### config.mk
export PLATFORM = ihp-sg13g2
export DESIGN_NAME = instruction_fetch_unit_flat
export DESIGN_NICKNAME = d
export VERILOG_FILES = /design/src/rtl/instruction_fetch_unit_if.sv /design/src/rtl/instruction_fetch_unit.sv /design/src/flat_wrapper.sv
export SDC_FILE = /design/constraint.sdc
export NUM_CORES = 1
export LEC_CHECK = 0
export ABC_AREA = 0
export BUFFER_PORTS_ARGS = -buffer_cell sg13g2_buf_2
export CAP_MARGIN = 20
export CORE_MARGIN = 20
export CORE_UTILIZATION = 56
export DETAILED_ROUTE_END_ITERATION = 10
export PLACE_DENSITY = 0.79
export SETUP_SLACK_MARGIN = 0.4
export SLEW_MARGIN = 20
export SYNTH_ARGS = -nofsm -noshare
export SYNTH_HDL_FRONTEND = slang
export SYNTH_SLANG_ARGS = --single-unit
### constraint.sdc
create_clock -name clk -period 1.78 [get_ports clk]
set_clock_uncertainty 0.1 [all_clocks]
set_input_delay 0.178 -clock clk [delete_from_list [all_inputs] [get_ports clk]]
set_output_delay 0.178 -clock clk [all_outputs]
set_load 0.01 [all_outputs]
### src/rtl/instruction_fetch_unit_if.sv
// Fetch-stage bus bundle: instruction memory request/response, execute-side
// redirect, and the decode-facing valid/ready instruction handshake.
interface instruction_fetch_unit_if;
  logic        imem_req;
  logic [31:0] imem_addr;
  logic [31:0] imem_rdata;
  logic        redirect;
  logic [31:0] redirect_pc;
  logic        inst_valid;
  logic        inst_ready;
  logic [31:0] inst;
  logic [31:0] inst_pc;

  modport master (
    output imem_req, imem_addr, inst_valid, inst, inst_pc,
    input  imem_rdata, redirect, redirect_pc, inst_ready
  );

  modport slave (
    input  imem_req, imem_addr, inst_valid, inst, inst_pc,
    output imem_rdata, redirect, redirect_pc, inst_ready
  );
endinterface

### src/rtl/instruction_fetch_unit.sv
// Instruction fetch: sequential word fetch from a 1-cycle synchronous imem into a
// small {pc, word} prefetch FIFO, with flush/restart on execute-side redirect.
module instruction_fetch_unit #(
  parameter int unsigned DEPTH    = 4,
  parameter logic [31:0] RESET_PC = 32'h0000_0000
) (
  input  logic                      clk,
  input  logic                      rst,
  instruction_fetch_unit_if.master  bus
);

  localparam int unsigned PW = (DEPTH > 1) ? $clog2(DEPTH) : 1;
  localparam int unsigned CW = PW + 1;

  typedef struct packed {
    logic [31:0] pc;
    logic [31:0] word;
  } entry_t;

  entry_t          fifo_q [DEPTH];
  entry_t          fifo_d [DEPTH];
  logic [PW-1:0]   rd_ptr_q, rd_ptr_d;
  logic [PW-1:0]   wr_ptr_q, wr_ptr_d;
  logic [CW-1:0]   count_q, count_d;
  logic [31:0]     fetch_pc_q, fetch_pc_d;
  logic            inflight_q, inflight_d;
  logic [31:0]     inflight_pc_q, inflight_pc_d;
  logic            kill_q, kill_d;

  logic            issue_c;
  logic            push_c;
  logic            pop_c;
  logic [31:0]     redirect_pc_c;

  // Space check uses registered occupancy only, so a same-cycle pop never frees a slot.
  assign issue_c       = !rst && !bus.redirect &&
                         ((count_q + CW'(inflight_q)) < CW'(DEPTH));
  assign push_c        = inflight_q && !kill_q && !bus.redirect;
  assign pop_c         = (count_q != '0) && bus.inst_ready;
  assign redirect_pc_c = bus.redirect_pc & ~32'h0000_0003;

  always_comb begin
    fifo_d        = fifo_q;
    rd_ptr_d      = rd_ptr_q;
    wr_ptr_d      = wr_ptr_q;
    count_d       = count_q;
    fetch_pc_d    = fetch_pc_q;
    inflight_pc_d = inflight_pc_q;
    inflight_d    = issue_c;
    kill_d        = bus.redirect;

    if (issue_c) begin
      fetch_pc_d    = fetch_pc_q + 32'd4;
      inflight_pc_d = fetch_pc_q;
    end

    if (push_c) begin
      fifo_d[wr_ptr_q] = '{pc: inflight_pc_q, word: bus.imem_rdata};
      wr_ptr_d         = wr_ptr_q + PW'(1);
    end

    if (pop_c) begin
      rd_ptr_d = rd_ptr_q + PW'(1);
    end

    case ({push_c, pop_c})
      2'b10:   count_d = count_q + CW'(1);
      2'b01:   count_d = count_q - CW'(1);
      default: count_d = count_q;
    endcase

    // Redirect discards everything buffered and restarts at the aligned target.
    if (bus.redirect) begin
      rd_ptr_d   = '0;
      wr_ptr_d   = '0;
      count_d    = '0;
      fetch_pc_d = redirect_pc_c;
    end
  end

  always_ff @(posedge clk) begin
    if (rst) begin
      for (int i = 0; i < int'(DEPTH); i++) begin
        fifo_q[i] <= '0;
      end
      rd_ptr_q      <= '0;
      wr_ptr_q      <= '0;
      count_q       <= '0;
      fetch_pc_q    <= RESET_PC;
      inflight_q    <= 1'b0;
      inflight_pc_q <= '0;
      kill_q        <= 1'b0;
    end else begin
      fifo_q        <= fifo_d;
      rd_ptr_q      <= rd_ptr_d;
      wr_ptr_q      <= wr_ptr_d;
      count_q       <= count_d;
      fetch_pc_q    <= fetch_pc_d;
      inflight_q    <= inflight_d;
      inflight_pc_q <= inflight_pc_d;
      kill_q        <= kill_d;
    end
  end

  assign bus.imem_req   = issue_c;
  assign bus.imem_addr  = rst ? RESET_PC : fetch_pc_q;
  assign bus.inst_valid = !rst && (count_q != '0);
  assign bus.inst       = rst ? 32'h0 : fifo_q[rd_ptr_q].word;
  assign bus.inst_pc    = rst ? 32'h0 : fifo_q[rd_ptr_q].pc;

endmodule

### src/flat_wrapper.sv
// flat-port wrapper written by rule: the top's interface ports become plain ports
module instruction_fetch_unit_flat 
#(
  parameter int unsigned DEPTH    = 4,
  parameter logic [31:0] RESET_PC = 32'h0000_0000
)
  (clk, rst, bus_imem_req, bus_imem_addr, bus_inst_valid, bus_inst, bus_inst_pc, bus_imem_rdata, bus_redirect, bus_redirect_pc, bus_inst_ready);
  instruction_fetch_unit_if bus_i ();
  input  logic clk;
  input  logic rst;
  output wire logic [$bits(bus_i.imem_req)-1:0] bus_imem_req;
  output wire logic [$bits(bus_i.imem_addr)-1:0] bus_imem_addr;
  output wire logic [$bits(bus_i.inst_valid)-1:0] bus_inst_valid;
  output wire logic [$bits(bus_i.inst)-1:0] bus_inst;
  output wire logic [$bits(bus_i.inst_pc)-1:0] bus_inst_pc;
  input wire logic [$bits(bus_i.imem_rdata)-1:0] bus_imem_rdata;
  input wire logic [$bits(bus_i.redirect)-1:0] bus_redirect;
  input wire logic [$bits(bus_i.redirect_pc)-1:0] bus_redirect_pc;
  input wire logic [$bits(bus_i.inst_ready)-1:0] bus_inst_ready;
  assign bus_imem_req = bus_i.imem_req;
  assign bus_imem_addr = bus_i.imem_addr;
  assign bus_inst_valid = bus_i.inst_valid;
  assign bus_inst = bus_i.inst;
  assign bus_inst_pc = bus_i.inst_pc;
  assign bus_i.imem_rdata = bus_imem_rdata;
  assign bus_i.redirect = bus_redirect;
  assign bus_i.redirect_pc = bus_redirect_pc;
  assign bus_i.inst_ready = bus_inst_ready;
  instruction_fetch_unit #(.DEPTH(DEPTH), .RESET_PC(RESET_PC)) u_core (.clk(clk), .rst(rst), .bus(bus_i));
endmodule
==> results of run 1 <==
cell type report:
type	count	share of cell area, %
Sequential cell	317	41.0
Tie cell	321	6.14
Timing Repair Buffer	487	14.9
Clock buffer	50	5.41
Inverter	17	0.263
Multi-Input combinational cell	1224	32.3
tightest hold or removal path, stage by stage:
cell and delay (ps):
buf_2 70, nand2b_1 50, xnor2_1 90, nor2_1 30
worst max path at each step:
| stage | endpoint | slack [ps] |
|---|---|---|
| after CTS | bus_inst_pc[27] | 270 |
| final | u_core.fetch_pc_q[18] | 260 |
| after global routing | bus_imem_req | 180 |
| after global placement | u_core.fifo_q[35] | 120 |
| after detailed placement | u_core.fifo_q[31] | 90 |
| after floorplan | u_core.fetch_pc_q[29] | 490 |
power by group through the flow:
stage	clock [W]	combinational, W	sequential (W)
floorplan	0	0.000366	0.00986
global placement	0	0.000534	0.00989
detailed placement	0	0.000544	0.00989
CTS	0.00570	0.000649	0.00981
global route	0.00596	0.000773	0.00982
finish	0.00570	0.000708	0.00982
cell families after synthesis:
logic type      count (synthesis)  share of synthesized area [%]
xor+xnor                       13                          0.646
compound gates                359                           11.4
simple gates                  787                           21.2
buf+inv                       177                           5.33
other cells                     2                         0.0497
mux                            65                           8.27
flops                         317                           53.1
flip-flops by register name, summed over array words and instances (netlist names):
register	count
u_core.count_q	3
u_core.fetch_pc_q	30
u_core.fifo_q	248
u_core.inflight_pc_q	30
u_core.inflight_q	1
u_core.kill_q	1
u_core.rd_ptr_q	2
u_core.wr_ptr_q	2
stage by stage:
stage	total power, W	worst slack, ps
final	0.0162	264
after global routing	0.0166	179
after CTS	0.0162	274
after detailed placement	0.0104	94.2
after global placement	0.0104	118
after floorplan	0.0102	485
layer usage:
metal,GRT usage (%),up-vias
Metal5,0,-
Metal4,0.155,13
Metal3,17.3,496
Metal2,29.1,6574
Metal1,-,7178
repair_timing:
action,CTS,global route
setup buffers,36,25
gates cloned,0,0
hold endpoints to repair,156,1
hold buffers,59,1
pin swaps,28,26
resized for setup,104,87
setup endpoints to repair,246,336
cells in the final DEF, fill, tap and decap left out, types with 6 or more instances in the layout:
master	count
nand3_1	22
and2_2	8
a22oi_1	19
buf_2	219
buf_1	145
nand4_1	12
buf_16	55
nor2b_1	27
xnor2_1	8
buf_4	20
o21ai_1	20
and2_1	66
inv_1	15
and4_1	6
and3_1	9
tiehi	317
dlygate4sd3_1	60
a21oi_1	308
nor2_1	33
dfrbpq_1	305
mux4_1	62
nand2_1	570
buf_8	38
dfrbpq_2	12
==> results.sh, run 1 <==
export IMPL_grt_max_degree=9
export IMPL_die_area_um2=72100
export IMPL_top_layer="Metal5"
export IMPL_initial_core_util_pct=57.5
export IMPL_die_x_um=268
export IMPL_cts_buffers=49
export IMPL_power_frac_clock_pct=35.1
export IMPL_die_h_um=268
export IMPL_outcome="complete, no violations"
export IMPL_path_depth=10
export IMPL_crit_required_ps=1860
export IMPL_io_buffers=159
export IMPL_grt_pass1_wl_um=99500
export IMPL_clkSinkCount=317
export IMPL_crit_family="buffers and inverters"
export IMPL_arrival_ps=1590
export IMPL_synthTopCellsByCount="nand2_1 (572), dfrbpq_1 (317), a21oi_1 (312)"
export IMPL_hold_viol_final=0
export IMPL_cts_root_buf="buf_8"
export IMPL_fp_coreArea_um2=50800
export IMPL_ys_seq_area_share_pct=53.1
export IMPL_maxSlewViolCount=0
export IMPL_tns_ps=0
export IMPL_drv_fanout=0
export IMPL_wl_metal2_um=34100
export IMPL_rsz0062_at_grt="yes"
export IMPL_syn_instance_count=1720
export IMPL_power_switching_w=0.00249
export IMPL_finalWeightedCongestion=0.547
export IMPL_antenna_cells=0
export IMPL_fmax_mhz=660
export IMPL_drtIter0Drc=811
export IMPL_clockBufferDepth=3
export IMPL_critPathBufInv=5
export IMPL_p_leak_nw=1080
export IMPL_clock_latency_ps=300
export IMPL_synth_ff_type="dfrbpq_1"
export IMPL_seqCellArea_um2=15600
export IMPL_ys_ff_latch=317
export IMPL_fin_crit_sh_pct=85.1
export IMPL_syn_area_um2=29200
export IMPL_syn_avg_cell_area_um2=17.0
export IMPL_syn_to_final_growth_pct=29.7
export IMPL_grt_pass1_vias=14400
export IMPL_multi_input_area_um2=12200
export IMPL_cp_start_kind="flop"
export IMPL_slowest_delay_ps=190
export IMPL_r2r_slack_ps=260
export IMPL_timing_rr_start="u_core.count_q[1]"
export IMPL_synthDistinctLibCells=36
export IMPL_hold_depth=4
export IMPL_ios=166
export IMPL_p_seq_share_pct=60.5
export IMPL_synth_most_common_cell="nand2_1"
export IMPL_cap_viol_max_count=0
export IMPL_htreeDepth=3
export IMPL_route_metal4_wl_um=2850
export IMPL_whs_ps=52.1
export IMPL_endpoint_kind="flop"
export IMPL_instances_no_fill=2416
export IMPL_via_count=14300
export IMPL_place_area_um2=33300
export IMPL_wl_um=64300
export IMPL_hp_class="in2reg"
export IMPL_antenna_found_initial=0
export IMPL_postLayoutCoreUtil_pct=74.6
export IMPL_cts_tree="done"
export IMPL_worstPathMaxFanout=8
export IMPL_yosysTopAreaCellShare_pct=53.1
export IMPL_yosys_warnings=1
export IMPL_layout_min_cycle_time_ps=1520
export IMPL_maxSlewHeadroom_pct=88.8
export IMPL_p_per_area_nw_per_um2=428
export IMPL_grt_usage_pct=11.3
export IMPL_slowest_stage="xor2_1"
export IMPL_setup_viol=0
export IMPL_route_antenna_remaining_nets=0
export IMPL_overflow=0
export IMPL_yosys_area_top_type="dfrbpq_1"
export IMPL_rows=59
export IMPL_nWellTaps=0
export IMPL_path_class="reg2reg"
export IMPL_min_from="bus_inst_ready"
export IMPL_path_clk_slew_ps=30
export IMPL_whs_endpoint="u_core.count_q[0]"
export IMPL_r2r_end="u_core.fetch_pc_q[18]"
export IMPL_drive_above_1_share_pct=15.7
export IMPL_ir_worst_vdd_uv=14500
export IMPL_drc_errors=0
export IMPL_stdcell_area_um2=37900
export IMPL_wire_per_inst_um=26.6
export IMPL_power_switching_share_pct=15.4
export IMPL_dr_pass1_iters=5
export IMPL_wl_metal3_um=27200
export IMPL_ys_top_cells_by_area="dfrbpq_1 (53%), nand2_1 (14%), a21oi_1 (9.7%)"
export IMPL_cp_startpoint="u_core.count_q[1]"
export IMPL_nets=2485
export IMPL_dpl_cell_count=2245
export IMPL_crit_chain="nand3_1 > xor2_1 > buf_1 > buf_2 > buf_8 > buf_16 > a21oi_2 > buf_1 > o21ai_1 > a21oi_1"
export IMPL_cp_common_cell="buf_1"
export IMPL_worstRegToRegCells=10
export IMPL_via_per_inst=5.90
export IMPL_p_int_w=0.0137
export IMPL_dp_hpwl_um=46000
export IMPL_combPwrFrac_pct=4.4
export IMPL_worst_pin_slew_ps=280
export IMPL_fillers=2097
Power figures use the tool's default switching activity.
==> inputs of run 2 (changes only) <==
--- a/config.mk
+++ b/config.mk
@@ -5,7 +5,7 @@
 export SDC_FILE = /design/constraint.sdc
 export NUM_CORES = 1
 export LEC_CHECK = 0
-export ABC_AREA = 0
+export ABC_AREA = 1
 export BUFFER_PORTS_ARGS = -buffer_cell sg13g2_buf_2
 export CAP_MARGIN = 20
 export CORE_MARGIN = 20
==> run 2 against run 1 <==
  * Critical path type unchanged
  * Critical endpoint is now u_core.fetch_pc_q[24]
  * Via count rose by 37%
  * Sequential share of layout area down 5.9 points
  * Clock power rose by 4.4%
  * Count of clock-buffer cells in the layout did not move
  * Die area shrank 2.9%
  * Sequential cell count unchanged
  * The run now ends with negative setup slack unresolved
  * Routed wire length up 57%
  * Critical path depth grew 9
  * Utilization up 16 points
  * Synthesized area shrank 3.4%
  * Final cell count rose by 15%
  * Worst hold slack got worse by 27 ps
  * Largest power group unchanged
==> results.sh, run 2 <==
export IMPL_outcome="finished with violations"
export IMPL_violations="negative setup slack"
export IMPL_die_x_um=265
export IMPL_dr_pass1_iters=5
export IMPL_route_antenna_remaining_nets=0
export IMPL_slowest_delay_ps=190
export IMPL_syn_instance_count=1875
export IMPL_multi_input_area_um2=10700
export IMPL_fmax_mhz=436
export IMPL_crit_family="simple AND/OR/NAND/NOR gates"
export IMPL_ys_top_cells_by_area="dfrbpq_1 (55%), a21oi_1 (16%), o21ai_1 (13%)"
export IMPL_fp_coreArea_um2=49100
export IMPL_cp_common_cell="nor3_2"
export IMPL_wl_um=101000
export IMPL_syn_to_final_growth_pct=56.9
export IMPL_place_area_um2=33200
export IMPL_finalWeightedCongestion=0.552
export IMPL_antenna_cells=0
export IMPL_endpoint_kind="flop"
export IMPL_die_area_um2=70000
export IMPL_grt_max_degree=9
export IMPL_cts_tree="done"
export IMPL_overflow=0
export IMPL_nets=2838
export IMPL_dpl_cell_count=2485
export IMPL_synthSimpleGateAreaFrac_pct=4.46
export IMPL_worst_pin_slew_ps=322
export IMPL_tns_ps=-5920
export IMPL_p_seq_share_pct=58.2
export IMPL_synthDistinctLibCells=25
export IMPL_grt_pass1_wl_um=110000
export IMPL_clock_latency_ps=320
export IMPL_io_buffers=159
export IMPL_yosys_warnings=1
export IMPL_whs_ps=25.3
export IMPL_route_metal4_wl_um=17800
export IMPL_clockBufferDepth=3
export IMPL_fillers=986
export IMPL_top_regs="u_core.fifo_q: 248 flops, u_core.fetch_pc_q: 30 flops, u_core.inflight_pc_q: 30 flops"
export IMPL_wire_per_inst_um=36.4
export IMPL_maxSlewViolCount=0
export IMPL_dp_hpwl_um=45400
export IMPL_drtIter0Drc=2223
export IMPL_grt_pass1_vias=15900
export IMPL_drv_fanout=0
export IMPL_clkSinkCount=317
export IMPL_path_clk_slew_ps=30
export IMPL_cp_start_kind="flop"
export IMPL_via_count=19500
export IMPL_dp_slack_ps=-276
export IMPL_wl_metal3_um=36600
export IMPL_drive_above_1_share_pct=23.9
export IMPL_cap_viol_max_count=0
export IMPL_grt_usage_pct=13.1
export IMPL_setup_viol=16
export IMPL_rows=58
export IMPL_seqCellArea_um2=15500
export IMPL_synth_compound_area_share_pct=30.2
export IMPL_power_switching_share_pct=18.2
export IMPL_fin_ws_ps=-514
export IMPL_syn_avg_cell_area_um2=15.1
export IMPL_nWellTaps=0
export IMPL_combPwrFrac_pct=7.0
export IMPL_p_int_w=0.0140
export IMPL_ys_ff_latch=317
export IMPL_hp_class="in2reg"
export IMPL_die_h_um=265
export IMPL_ys_seq_area_share_pct=55.0
export IMPL_regMostFlops="u_core.fifo_q"
export IMPL_initial_core_util_pct=57.5
export IMPL_cts_buffers=49
export IMPL_top_layer="Metal5"
export IMPL_via_per_inst=7.03
export IMPL_synth_area_mux_share_pct=0
export IMPL_slowest_stage="dfrbpq_2"
export IMPL_maxSlewHeadroom_pct=87.2
export IMPL_p_leak_nw=873
export IMPL_antenna_found_initial=0
export IMPL_largest_reg_flops=248
export IMPL_path_class="reg2reg"
export IMPL_yosysTopAreaCellShare_pct=55.0
export IMPL_cts_root_buf="buf_8"
export IMPL_worstPathMaxFanout=2
export IMPL_layout_min_cycle_time_ps=2290
export IMPL_p_per_area_nw_per_um2=386
export IMPL_layout_common_cells="o21ai_1 (404), a21oi_1 (368), tiehi (317)"
export IMPL_ios=166
export IMPL_hold_viol_final=0
export IMPL_instances_no_fill=2769
export IMPL_synth_ff_type="dfrbpq_1"
export IMPL_fin_crit_sh_pct=129
export IMPL_ir_worst_vdd_uv=13200
export IMPL_final_common_cell="o21ai_1"
export IMPL_synth_xor_area_share_pct=0.206
export IMPL_crit_required_ps=1850
export IMPL_synthTopCellsByCount="a21oi_1 (498), o21ai_1 (404), dfrbpq_1 (317)"
export IMPL_rsz0062_at_grt="yes"
export IMPL_htreeDepth=3
export IMPL_synth_comb_area_leader="compound AO/OA/AOI/OAI gates"
export IMPL_drc_errors=0
export IMPL_wl_metal2_um=46000
export IMPL_yosys_area_top_type="dfrbpq_1"
export IMPL_synth_most_common_cell="a21oi_1"
export IMPL_stdcell_area_um2=44300
export IMPL_crit_chain="nand2_2 > nor3_2 > nand4_1 > buf_2 > nor3_2 > nand4_1 > buf_2 > nor3_2 > nand4_1 > nor3_2 > buf_1 > buf_1 > buf_2 > nand3_1 > nor2_2 > inv_1 > nand2_1 > nand3_1 > a21oi_1"
export IMPL_arrival_ps=2360
export IMPL_power_switching_w=0.00311
export IMPL_critPathBufInv=6
export IMPL_syn_area_um2=28200
export IMPL_power_frac_clock_pct=34.8
## run 2: cell types whose count changed after synthesis, sizes merged, moves of 7 or more
cell / before / now
nand4: 12 / 5
a21oi: 313 / 498
and2: 74 / 1
inv: 17 / 301
a22oi: 19 / 28
and3: 11 / 1
mux4: 62 / 0
nor2: 35 / 51
nand2: 572 / 45
o21ai: 20 / 404
nor2b: 28 / 4
and4: 11 / 0
## run 2: worst min-delay path: stages
cell     delay [ps]
buf_2            60
a22oi_1          80
a21oi_1          80
## run 2: per-stage QoR
| step | util [%] | total power [W] |
|---|---|---|
| after floorplan | - | 0.0104 |
| after global placement | 67.5 | 0.0107 |
| after detailed placement | 67.5 | 0.0107 |
| after CTS | 81.9 | 0.0165 |
| after global routing | 90.2 | 0.0174 |
| final | 90.2 | 0.0171 |
## run 2: timing repair
item,CTS,global route
hold endpoints to repair,115,0
pin swaps,103,146
setup buffers,90,95
endpoints found under the setup margin,322,379
hold buffers,49,0
resized for setup,467,340
## run 2: cell type report
cell class	count	area share, %
clock buffer	50	4.63
timing repair buffer	691	27.1
tie	321	5.26
sequential	317	35.1
inverter	301	3.85
multi-input combinational	1089	24.1
## run 2: routing by layer
metal,up-vias,global-route usage [%]
Metal2,9163,35.2
Metal5,-,0
Metal1,8054,-
Metal4,62,0.694
Metal3,2190,18.5
## run 2: worst paths after layout
check                       startpoint                     to  slack, ps  cells past startpoint
hold / removal     bus_redirect_pc[20]  u_core.fetch_pc_q[20]         30                      3
hold reg to reg     u_core.fifo_q[197]     u_core.fifo_q[197]        190                      2
setup / recovery  u_core.fetch_pc_q[3]  u_core.fetch_pc_q[24]       -510                     19
setup reg to reg  u_core.fetch_pc_q[3]  u_core.fetch_pc_q[24]       -510                     19
## run 2: power by group through the flow
stage               combinational [W]  clock (W)  sequential (W)
finish                        0.00120    0.00595         0.00995
global route                  0.00127    0.00614         0.00995
CTS                          0.000905    0.00571         0.00993
detailed placement           0.000741          0          0.0100
global placement             0.000716          0          0.0100
floorplan                    0.000454          0         0.00998
## run 2: kinds of logic after synthesis
group / after synthesis
AOI/OAI and AO/OA: 933
xor gates and xnor gates: 4
buffers and inverters: 467
DFF: 317
other: 2
and+or+nand+nor: 152
==> inputs of run 3 (changes only) <==
--- a/config.mk
+++ b/config.mk
@@ -12,6 +12,7 @@
 export CORE_UTILIZATION = 56
 export DETAILED_ROUTE_END_ITERATION = 10
 export PLACE_DENSITY = 0.79
+export RECOVER_POWER = 50
 export SETUP_SLACK_MARGIN = 0.4
 export SLEW_MARGIN = 20
 export SYNTH_ARGS = -nofsm -noshare
==> run 3 against run 2 <==
  * The run still ends with negative setup slack unresolved
  * Register-to-register slack hardly changed
  * Fmax is the same
  * Power hardly changed
  * Sequential share of layout area stayed put
  * Cell area did not move
  * Worst setup slack unchanged
  * Sequential power hardly changed
  * Combinational power about the same
  * Critical endpoint unchanged
  * Largest cell class unchanged
==> results.sh, run 3 (synthesis gave the netlist of run 2 again) <==
export IMPL_fin_crit_sh_pct=129
export IMPL_largest_reg_flops=248
export IMPL_grt_usage_pct=13.1
export IMPL_maxSlewViolCount=0
export IMPL_hp_class="in2reg"
export IMPL_dp_hpwl_um=45400
export IMPL_rsz0062_at_grt="yes"
export IMPL_antenna_cells=0
export IMPL_grt_max_degree=9
export IMPL_p_leak_nw=873
export IMPL_layout_common_cells="o21ai_1 (404), a21oi_1 (368), tiehi (317)"
export IMPL_clkSinkCount=317
export IMPL_antenna_found_initial=0
export IMPL_hold_viol_final=0
export IMPL_fmax_mhz=436
export IMPL_syn_to_final_growth_pct=56.9
export IMPL_outcome="finished with violations"
export IMPL_layout_min_cycle_time_ps=2290
export IMPL_clock_latency_ps=320
export IMPL_wire_per_inst_um=36.4
export IMPL_cts_root_buf="buf_8"
export IMPL_dr_pass1_iters=5
export IMPL_regMostFlops="u_core.fifo_q"
export IMPL_overflow=0
export IMPL_top_regs="u_core.fifo_q: 248 flops, u_core.fetch_pc_q: 30 flops, u_core.inflight_pc_q: 30 flops"
export IMPL_rows=58
export IMPL_via_per_inst=7.03
export IMPL_endpoint_kind="flop"
export IMPL_clockBufferDepth=3
export IMPL_fp_coreArea_um2=49100
export IMPL_cts_tree="done"
export IMPL_arrival_ps=2360
export IMPL_io_buffers=159
export IMPL_violations="negative setup slack"
export IMPL_grt_pass1_wl_um=110000
export IMPL_initial_core_util_pct=57.5
export IMPL_die_h_um=265
export IMPL_route_antenna_remaining_nets=0
export IMPL_worstPathMaxFanout=2
export IMPL_drive_above_1_share_pct=23.9
export IMPL_p_per_area_nw_per_um2=386
export IMPL_via_count=19500
export IMPL_grt_pass1_vias=15900
export IMPL_drtIter0Drc=2223
export IMPL_drv_fanout=0
export IMPL_wl_um=101000
export IMPL_die_area_um2=70000
export IMPL_final_common_cell="o21ai_1"
export IMPL_crit_required_ps=1850
export IMPL_nWellTaps=0
export IMPL_finalWeightedCongestion=0.552
export IMPL_cp_start_kind="flop"
export IMPL_ir_worst_vdd_uv=13200
export IMPL_ios=166
export IMPL_path_clk_slew_ps=30
export IMPL_dp_slack_ps=-276
export IMPL_finalPower_w=0.0171
export IMPL_htreeDepth=3
export IMPL_fin_ws_ps=-514
export IMPL_drc_errors=0
export IMPL_maxSlewHeadroom_pct=87.2
export IMPL_cap_viol_max_count=0
export IMPL_worst_pin_slew_ps=322
export IMPL_cts_buffers=49
export IMPL_setup_viol=16
export IMPL_path_class="reg2reg"
export IMPL_nets=2838
export IMPL_die_x_um=265
-- run 3: cell counts in the layout (fill, tap and decap cells not counted) --
No cell type changed its count.
-- run 3: final cells by class --
class                   instances  area (um2)
repair buffers                691       12000
inverters                     301        1710
tie cells                     321        2330
multi-input cells            1089       10700
flip-flops and latches        317       15500
fillers                       986        4840
clock buffers                  50        2050
-- run 3: worst paths after layout --
| kind | startpoint | to | slack (ps) | cells past startpoint |
|---|---|---|---|---|
| min | bus_redirect_pc[20] | u_core.fetch_pc_q[20] | 30 | 3 |
| min reg2reg | u_core.fifo_q[197] | u_core.fifo_q[197] | 190 | 2 |
| max reg2reg | u_core.fetch_pc_q[3] | u_core.fetch_pc_q[24] | -510 | 19 |
| max | u_core.fetch_pc_q[3] | u_core.fetch_pc_q[24] | -510 | 19 |
-- run 3: worst max-delay path, stage by stage, from the launching register on --
cell and delay (ps):
dfrbpq_2 190, nand2_2 60, nor3_2 90, nand4_1 100
buf_2 110, nor3_2 80, nand4_1 100, buf_2 110
nor3_2 90, nand4_1 160, nor3_2 130, buf_1 110
buf_1 90, buf_2 90, nand3_1 120, nor2_2 120
inv_1 80, nand2_1 50, nand3_1 70, a21oi_1 110
-- run 3: metrics by stage --
stage | std cells | area, um2 | utilization, % | TNS (ps) | hold slack, ps
floorplan | 2194 | 30600 | - | -2390 | 167
global placement | 2485 | 33200 | 67.5 | -1390 | 175
global route | 2769 | 44300 | 90.2 | -8680 | 2.53
CTS | 2674 | 40200 | 81.9 | -2340 | 2.35
detailed placement | 2485 | 33200 | 67.5 | -2030 | 179
finish | 2769 | 44300 | 90.2 | -5920 | 25.3
-- run 3: per-layer routing --
metal | GRT usage (%) | routed length [um] | vias to the layer above
Metal5 | 0 | 362 | -
Metal4 | 0.694 | 17800 | 62
Metal3 | 18.5 | 36600 | 2190
Metal2 | 35.2 | 46000 | 9165
Metal1 | - | - | 8054
-- run 3: what timing repair did --
item	in CTS	in global routing
resized for setup	467	340
endpoints found under the setup margin	322	379
hold endpoints to repair	115	0
pin swaps	103	146
setup buffers	90	95
hold buffers	49	0
-- run 3: power breakdown --
| part | internal [W] | switching, W |
|---|---|---|
| clock | 0.00367 | 0.00228 |
| sequential | 0.00984 | 0.000109 |
| combinational | 0.000475 | 0.000723 |
| total | 0.0140 | 0.00311 |
